File: config.mk
export PLATFORM = asap7
export DESIGN_NAME = bist_exp_fifo
export DESIGN_NICKNAME = d
export VERILOG_FILES = /design/src/rtl/bist_exp_fifo.sv
export SDC_FILE = /design/constraint.sdc
export NUM_CORES = 1
export LEC_CHECK = 0
export BUFFER_PORTS_ARGS = -buffer_cell BUFx4_ASAP7_75t_R
export CORE_MARGIN = 1
export CORE_UTILIZATION = 25
export CORNER = WC
export DETAILED_ROUTE_END_ITERATION = 6
export PLACE_DENSITY_LB_ADDON = 0.2
export SYNTH_ARGS = -nofsm -noshare
export SYNTH_HDL_FRONTEND = slang
export SYNTH_SLANG_ARGS = --single-unit
File: constraint.sdc
# times in ps, capacitances in fF
create_clock -name clk -period 540 [get_ports clk]
set_input_delay 27 -clock clk [delete_from_list [all_inputs] [get_ports clk]]
set_output_delay 27 -clock clk [all_outputs]
set_load 5 [all_outputs]
File: src/rtl/bist_exp_fifo.sv
// bist_exp_fifo: synchronous FIFO holding expected results awaiting comparison.
module bist_exp_fifo #(
    parameter int DW = 17,
    parameter int DEPTH = 4
) (
    input  logic                       clk,
    input  logic                       reset,
    input  logic                       push,
    input  logic                       pop,
    input  logic [DW-1:0]              din,
    output logic [DW-1:0]              dout,
    output logic                       full,
    output logic                       empty,
    output logic [$clog2(DEPTH):0]     count
);

    localparam int AW = $clog2(DEPTH);

    logic [DW-1:0] mem [DEPTH];
    logic [AW-1:0] wr_ptr, rd_ptr;
    logic do_push, do_pop;

    assign full    = count == (AW+1)'(DEPTH);
    assign empty   = count == '0;
    assign do_push = push && (!full || pop);
    assign do_pop  = pop && !empty;
    assign dout    = mem[rd_ptr];

    // Pointer and occupancy tracking; simultaneous push and pop leave count unchanged
    always_ff @(posedge clk) begin
        if (reset) begin
            wr_ptr <= '0;
            rd_ptr <= '0;
            count  <= '0;
        end else begin
            if (do_push) wr_ptr <= wr_ptr + AW'(1);
            if (do_pop) rd_ptr <= rd_ptr + AW'(1);
            count <= count + (AW+1)'(do_push) - (AW+1)'(do_pop);
        end
    end

    // Storage write
    always_ff @(posedge clk) begin
        if (do_push) mem[wr_ptr] <= din;
    end

endmodule

== Word-level counts from Yosys, hierarchy flattened ==
Memories as Yosys holds them, arrays and structs flattened. A register that Yosys moved wholly into a read port is not among the register bits.
Cells that the tools add are included.
Cells by class
  $add $sub $neg: 4
  eq/ne operators: 1
  multiplexer cells: 4
  reductions and logical operators: 6
Operators by type and width (number)
  adder 2 x 1 -> 2 bit, second input constant: 2
  2-to-1 mux 2 bit: 2
  adder 3 x 1 -> 3 bit: 1
  == test 3 bit, second input constant: 1
  logical NOT 3 bit: 1
  subtractor 3 x 1 -> 3 bit: 1
  logical AND 1 bit: 2
  logical NOT 1 bit: 2
  2-to-1 mux 1 bit: 2
  logical OR 1 bit: 1
Word-level totals
  register bits after elaboration: 7
  RAM bits: 68
  memories: 1
Memories
  mem: words 4, width 17, rd ports 1, clocked after memory_dff 1, wr ports 1, RTL line 19  | logic [DW-1:0] mem [DEPTH];

== Depth between registers and ports, before layout ==
Gate-level depths: netlist of the first run.
  depth in word-level cells: 6
  depth in mapped cells: 7
  mapped depth without buffers: 6

== Least setup slack after synthesis of the first run ==
Ideal clock, no wire load.
  path type: register -> register
  start point: register count[1]
  end point: register count[2]
  setup time: 28.1 ps
  arrival time: 429.9 ps
  required time: 511.9 ps
  slack: 82.0 ps
  stages on the path, launching flop included: 8
  buffers on the path: 1
  cell sequence: DFFHQNx1 -> AND3x1 -> BUFx2 -> OR3x1 -> FAx1 -> XNOR2x2 -> XNOR2x2 -> AND2x2
On the way
  elaborated cells between the ends (all ways): 9
  classes of those cells: add/sub: 2; eq/ne: 1; reduce/logical: 6
RTL lines
  from (decl): RTL line 14  | output logic [$clog2(DEPTH):0] count
  from (signal assigned): RTL line 38  | count <= count + (AW+1)'(do_push) - (AW+1)'(do_pop);
  logical NOT 3 bit: RTL line 24  | assign empty = count == '0;
  via empty: RTL line 13  | output logic empty,
  logical NOT 1 bit: RTL line 26  | assign do_pop = pop && !empty;
  logical AND 1 bit: RTL line 26
  subtractor 3 x 1 -> 3 bit: RTL line 38
The timed path passes the listed nets, and every way through them passes these cells.
A chain may end at the register's enable or synchronous reset.

==> run summary, run 1 <==
Hold crit path type - primary input to register
Final non-filler cell area - 61.82 um^2
Die W - 16.45 um
Post-synth top area cell - DFFHQNx1
Sequential cell area fraction in the yosys report - 42.99%
Total grt overflow - 0
# IOs - 43
DP Area - 58.03 um^2
Vias - 3534
Total GRT Usage - 4.885%
Max_cap viols - 0
Max-slew headroom - 21.58%
CP Max Fanout - 68
Warnings from Yosys - 1
Leak - 713.8 nW
Pwr dens - 10100 mW/mm^2
Syn_nets - 442
Slew @ Worst Pin - 250.9 ps
Vias in the first global route - 3385
Syn avg cell area - 0.1243 um^2
Achievable frequency - 2.060 GHz
Setup Skew - 6.303 ps
Minimum clock period - 485.6 ps
Layout cell share with drive strength beyond 1 - 38.80%
Filler cells - 972
WL final - 1.031 mm
Die height - 16.45 um
Std-Cell Rows - 53
Netlist cell types - 27
Crit path required time - 513 ps
Diodes inserted - 0
IO buf count - 42
Nets - 499
Post-Syn Instances - 420
CTS buffer count - 9
Hold-fix buffers at CTS - 20
Most common flop cell mapped by yosys - DFFHQNx1
Maximum number of pins on one net before global-route repair - 69
CP arrival - 459 ps
Core Util, Final - 29.96%
Critical path launch point type - register
Gpl congestion - 0.5161
CTS root buf - BUFx4
Clock-pin transition on the worst setup and hold timing paths - 37 ps
R2R Path Start - count[1]$_SDFF_PP0_
Hold_sp - din[5]
Initial DRC count - 50
Final setup TNS - 0 ps
Synth top area share - 42.99%
CP Capture Type - primary output
CP Class - register to primary output
Worst flop-to-flop path endpoint - count[2]$_SDFF_PP0_
Post-synth top cells - DFFHQNx1, INVx1, NAND2x1
Setup repair after global routing missed its margin - no
First-pass GRT wire length - 1.632 mm
Worst Hold Path Cells - 3
Hold Path End - mem[2][5]$_DFFE_PP_
H-tree levels - 3
Clock Latency Late Sink - 93 ps
Synth Cell Area - 52.23 um^2
Setup violations, final - 0
Die footprint - 270.7 um^2
Reg2Reg Depth - 6
Synth Register Bits - 77
Vias per inst - 6.010
Sink Count - 77
CTS tree - done
Initial Utilization - 25.31%
Tcrit/Tclk final - 89.92%
Layout area overhead - 18.37%
Count leader, synth - DFFHQNx1
Hpwl dp - 637.8 um
Total core area - 206.3 um^2
Total iterations of the first detailed-routing run - 3
R2R Setup Slk - 103 ps
Status - complete, no violations
Final hold violation count - 0
Wire per inst - 1.753 um
Clock tree buffer depth - 2
Worst VDD drop - 1.884 mV
Ys async rst share - 0%
Setup repair bufs after CTS - 0
DRT antenna net count - 0
Slew Limit Fails - 0
DR DRC count - 0
PostCTS Resize Cnt - 0
Synth area leaders - DFFHQNx1, OA21x2, NAND2x1
==> layout by cell type (no fill, tap or decap), types with 2 or more instances in the layout <==
master | synthesis | final
NOR2x1 | 20 | 20
DFFHQNx1 | 77 | 75
BUFx10 | 0 | 3
BUFx2 | 24 | 32
AO211x2 | 2 | 2
AO21x2 | 8 | 9
NAND2x1 | 54 | 54
INVx1 | 57 | 57
BUFx4 | 0 | 51
AND2x2 | 4 | 4
AND3x1 | 20 | 20
OA211x2 | 18 | 18
OA21x2 | 53 | 53
XOR2x2 | 3 | 3
XNOR2x2 | 2 | 2
AO21x1 | 45 | 44
OR3x1 | 20 | 20
==> how the worst max path moves through the flow <==
stage,startpoint,to,slack [ps],depth (start not counted)
detailed placement,count[1]$_SDFF_PP0_,count[2]$_SDFF_PP0_,102,6
CTS,register,dout[0],48,5
floorplan,count[1]$_SDFF_PP0_,count[2]$_SDFF_PP0_,82,7
global route,register,dout[0],33,5
global placement,count[1]$_SDFF_PP0_,count[2]$_SDFF_PP0_,110,6
finish,register,dout[8],54,4
==> metal layers <==
layer  track usage [%]  vias up  wire, um  part of all wire [%]
M7                   0        -         0                     0
M6                   0        0         0                     0
M5               1.343        0        26                   2.5
M4               2.325       24        74                   7.2
M3               9.166      134       461                    45
M2               11.17     1895       468                    45
M1                   -     1481         -                     -
==> layout make-up <==
cell class                      instances  area (um^2)  share of cell area [%]
Clock buffer                           15        1.793                   2.901
Clock inverter                          1       0.1021                  0.1651
Inverter                               58        2.552                   4.127
Multi-Input combinational cell        258        25.17                   40.71
Sequential cell                        77        22.50                   36.39
Tap cell                              106        3.091                   5.000
Timing Repair Buffer                   73        6.619                   10.71
==> critical path, cell delays in order, from the launching register on <==
cell	delay [ps]
DFFHQNx3	111
BUFx6f	79
OA211x2	78
AO21x1	35
BUFx4	47
==> metrics by stage <==
stage | cells | total power, mW | hold WS, ps | worst slack (ps)
after floorplan | 420 | 0.4835 | 18.32 | 81.98
after global placement | 546 | 0.5356 | 60.12 | 109.8
after detailed placement | 546 | 0.5369 | 59.55 | 101.8
after CTS | 582 | 0.6298 | 1.859 | 47.63
after global routing | 588 | 0.6493 | 0.1519 | 33.34
final | 588 | 0.6246 | 8.093 | 54.44
==> where the power goes <==
part           internal, mW  leakage (nW)  switching (mW)  total (mW)
clock                0.0479          33.1          0.0454      0.0934
combinational         0.142           439           0.120       0.262
sequential            0.234           242          0.0349       0.269
total                 0.424           714           0.200       0.625
==> registers in the layout, summed over array words and instances, names as in the netlist, named ones only <==
signal / cells
rd_ptr: 2
wr_ptr: 2
mem: 68
count: 3
==> cells by family (layout without fill, tap and decap cells) <==
group           after synthesis  in the layout  synth area share (%)
compound gates              129            129                 25.15
simple gates                123            123                 21.08
flops                        77             77                 42.99
fa+ha+maj                     1              1                0.3908
buf+inv                      85            147                 8.850
xor+xnor                      5              5                 1.535
No activity file was read; power rests on OpenSTA's default activity.
==> run 2: changes to the inputs <==
- clock period: 540 -> 621 ps (I/O delays scaled with it)
==> run 2 against run 1 <==
Net effect:
- clock skew is 0.29 ps lower
- count of clock-buffer cells in the layout unchanged
- hold slack worse by 1.8 ps
- non-clock buffer count decreased by 7
- via count about the same
- register-to-register slack better by 63 ps
- critical path depth is the same
- worst setup slack improved by 33 ps
==> run summary, run 2 (synthesized netlist as in run 1, its figures left out) <==
Status - complete, no violations
Std-Cell Rows - 53
CP Class - register to primary output
CTS root buf - BUFx4
Vias - 3536
Slew @ Worst Pin - 251.7 ps
Tcrit/Tclk final - 85.94%
CP Max Fanout - 25
WL final - 1.026 mm
CTS tree - done
Initial DRC count - 59
Max-slew headroom - 21.35%
Setup repair bufs after CTS - 0
H-tree levels - 3
Largest Register - mem
Hpwl dp - 651.9 um
First-pass GRT wire length - 1.623 mm
Die footprint - 270.7 um^2
CP Capture Type - primary output
Hold WS - 6.258 ps
Clock-pin transition on the worst setup and hold timing paths - 33 ps
Sequential share of power - 44.2%
Diodes inserted - 0
Internal power - 0.3614 mW
IO buf count - 42
Sw Share - 32.31%
DR DRC count - 0
Achievable frequency - 1.874 GHz
Max reg flops - 68
Slew Limit Fails - 0
Combinational group share of total power - 42.2%
M4 WL post-DR - 75 um
Setup Skew - 6.017 ps
Initial Utilization - 25.31%
Critical path launch point type - register
Clock tree buffer depth - 2
DRT antenna net count - 0
Pwr dens - 8763 mW/mm^2
# IOs - 43
Worst VDD drop - 1.759 mV
Layout cell share with drive strength beyond 1 - 37.76%
Total grt overflow - 0
CP arrival - 503 ps
Crit path required time - 590 ps
Die height - 16.45 um
DP Area - 58.04 um^2
Final non-filler cell area - 61.05 um^2
Clock power share - 13.6%
Layout area overhead - 16.89%
Vias in the first global route - 3354
Vias per inst - 6.097
Gpl congestion - 0.5163
Sink Count - 77
Most frequent cells in the layout - DFFHQNx1, INVx1, NAND2x1
WL M3 - 474 um
Total GRT Usage - 4.835%
Final hold violation count - 0
CTS buffer count - 9
Final setup TNS - 0 ps
Most common cell after layout, fill and taps aside - DFFHQNx1
Minimum clock period - 533.7 ps
Leak - 700.7 nW
Die W - 16.45 um
Total core area - 206.3 um^2
Top flop regs - mem: 68 flops, count: 3 flops
Hold crit path type - primary input to register
Maximum number of pins on one net before global-route repair - 35
Clock Latency Late Sink - 93 ps
Wire per inst - 1.769 um
Max_cap viols - 0
Setup repair after global routing missed its margin - no
Setup violations, final - 0
Nets - 492
Total iterations of the first detailed-routing run - 4
Net switching power - 0.1729 mW
Wire length on M2 - 453 um
-- run 2: per-layer routing --
layer	share of wire, %	vias up	global-route usage [%]
M1	-	1466	-
M2	44	1902	11.18
M3	46	144	9.098
M4	7.3	24	2.310
M5	2.2	0	1.144
M6	0	0	0
M7	0	-	0
-- run 2: worst paths after layout --
check                      start  cells after the start  slack, ps                  end
min                        reset                      4          6  count[0]$_SDFF_PP0_
max                     register                      4         87              dout[0]
max reg2reg  count[1]$_SDFF_PP0_                      4        166  mem[3][1]$_DFFE_PP_
min reg2reg  mem[0][2]$_DFFE_PP_                      2         98  mem[0][2]$_DFFE_PP_
-- run 2: cell type report --
type	count	area, um^2
Fill cell	959	145.3
Multi-Input combinational cell	258	25.17
Sequential cell	77	22.50
Timing Repair Buffer	66	6.124
Clock buffer	15	1.618
Inverter	58	2.552
Tap cell	106	3.091
-- run 2: what timing repair did --
action	CTS	global route
hold endpoints to repair	46	0
hold buffers	19	0
resized for setup	0	0
-- run 2: metrics by stage --
step / setup WS (ps) / utilization (%) / cells / power (mW)
after global placement: 171.2 / 28.13 / 546 / 0.4657
after CTS: 79.10 / 29.59 / 580 / 0.5397
after detailed placement: 164.1 / 28.13 / 546 / 0.4666
final: 87.32 / 29.59 / 580 / 0.5349
after global routing: 62.05 / 29.59 / 580 / 0.5556
after floorplan: 163.0 / - / 420 / 0.4205
-- run 2: power groups by stage --
stage	registers [mW]	clock network, mW	logic (mW)
final	0.236	0.0730	0.226
after global routing	0.240	0.0781	0.238
after CTS	0.237	0.0751	0.228
after detailed placement	0.242	0	0.225
after global placement	0.242	0	0.224
after floorplan	0.237	0	0.184
-- run 2: worst max-delay path, stage by stage (launching register included) --
cell and delay, ps:
DFFHQNx3 172, BUFx3 82, OA211x2 63, AO21x1 40, BUFx4 51
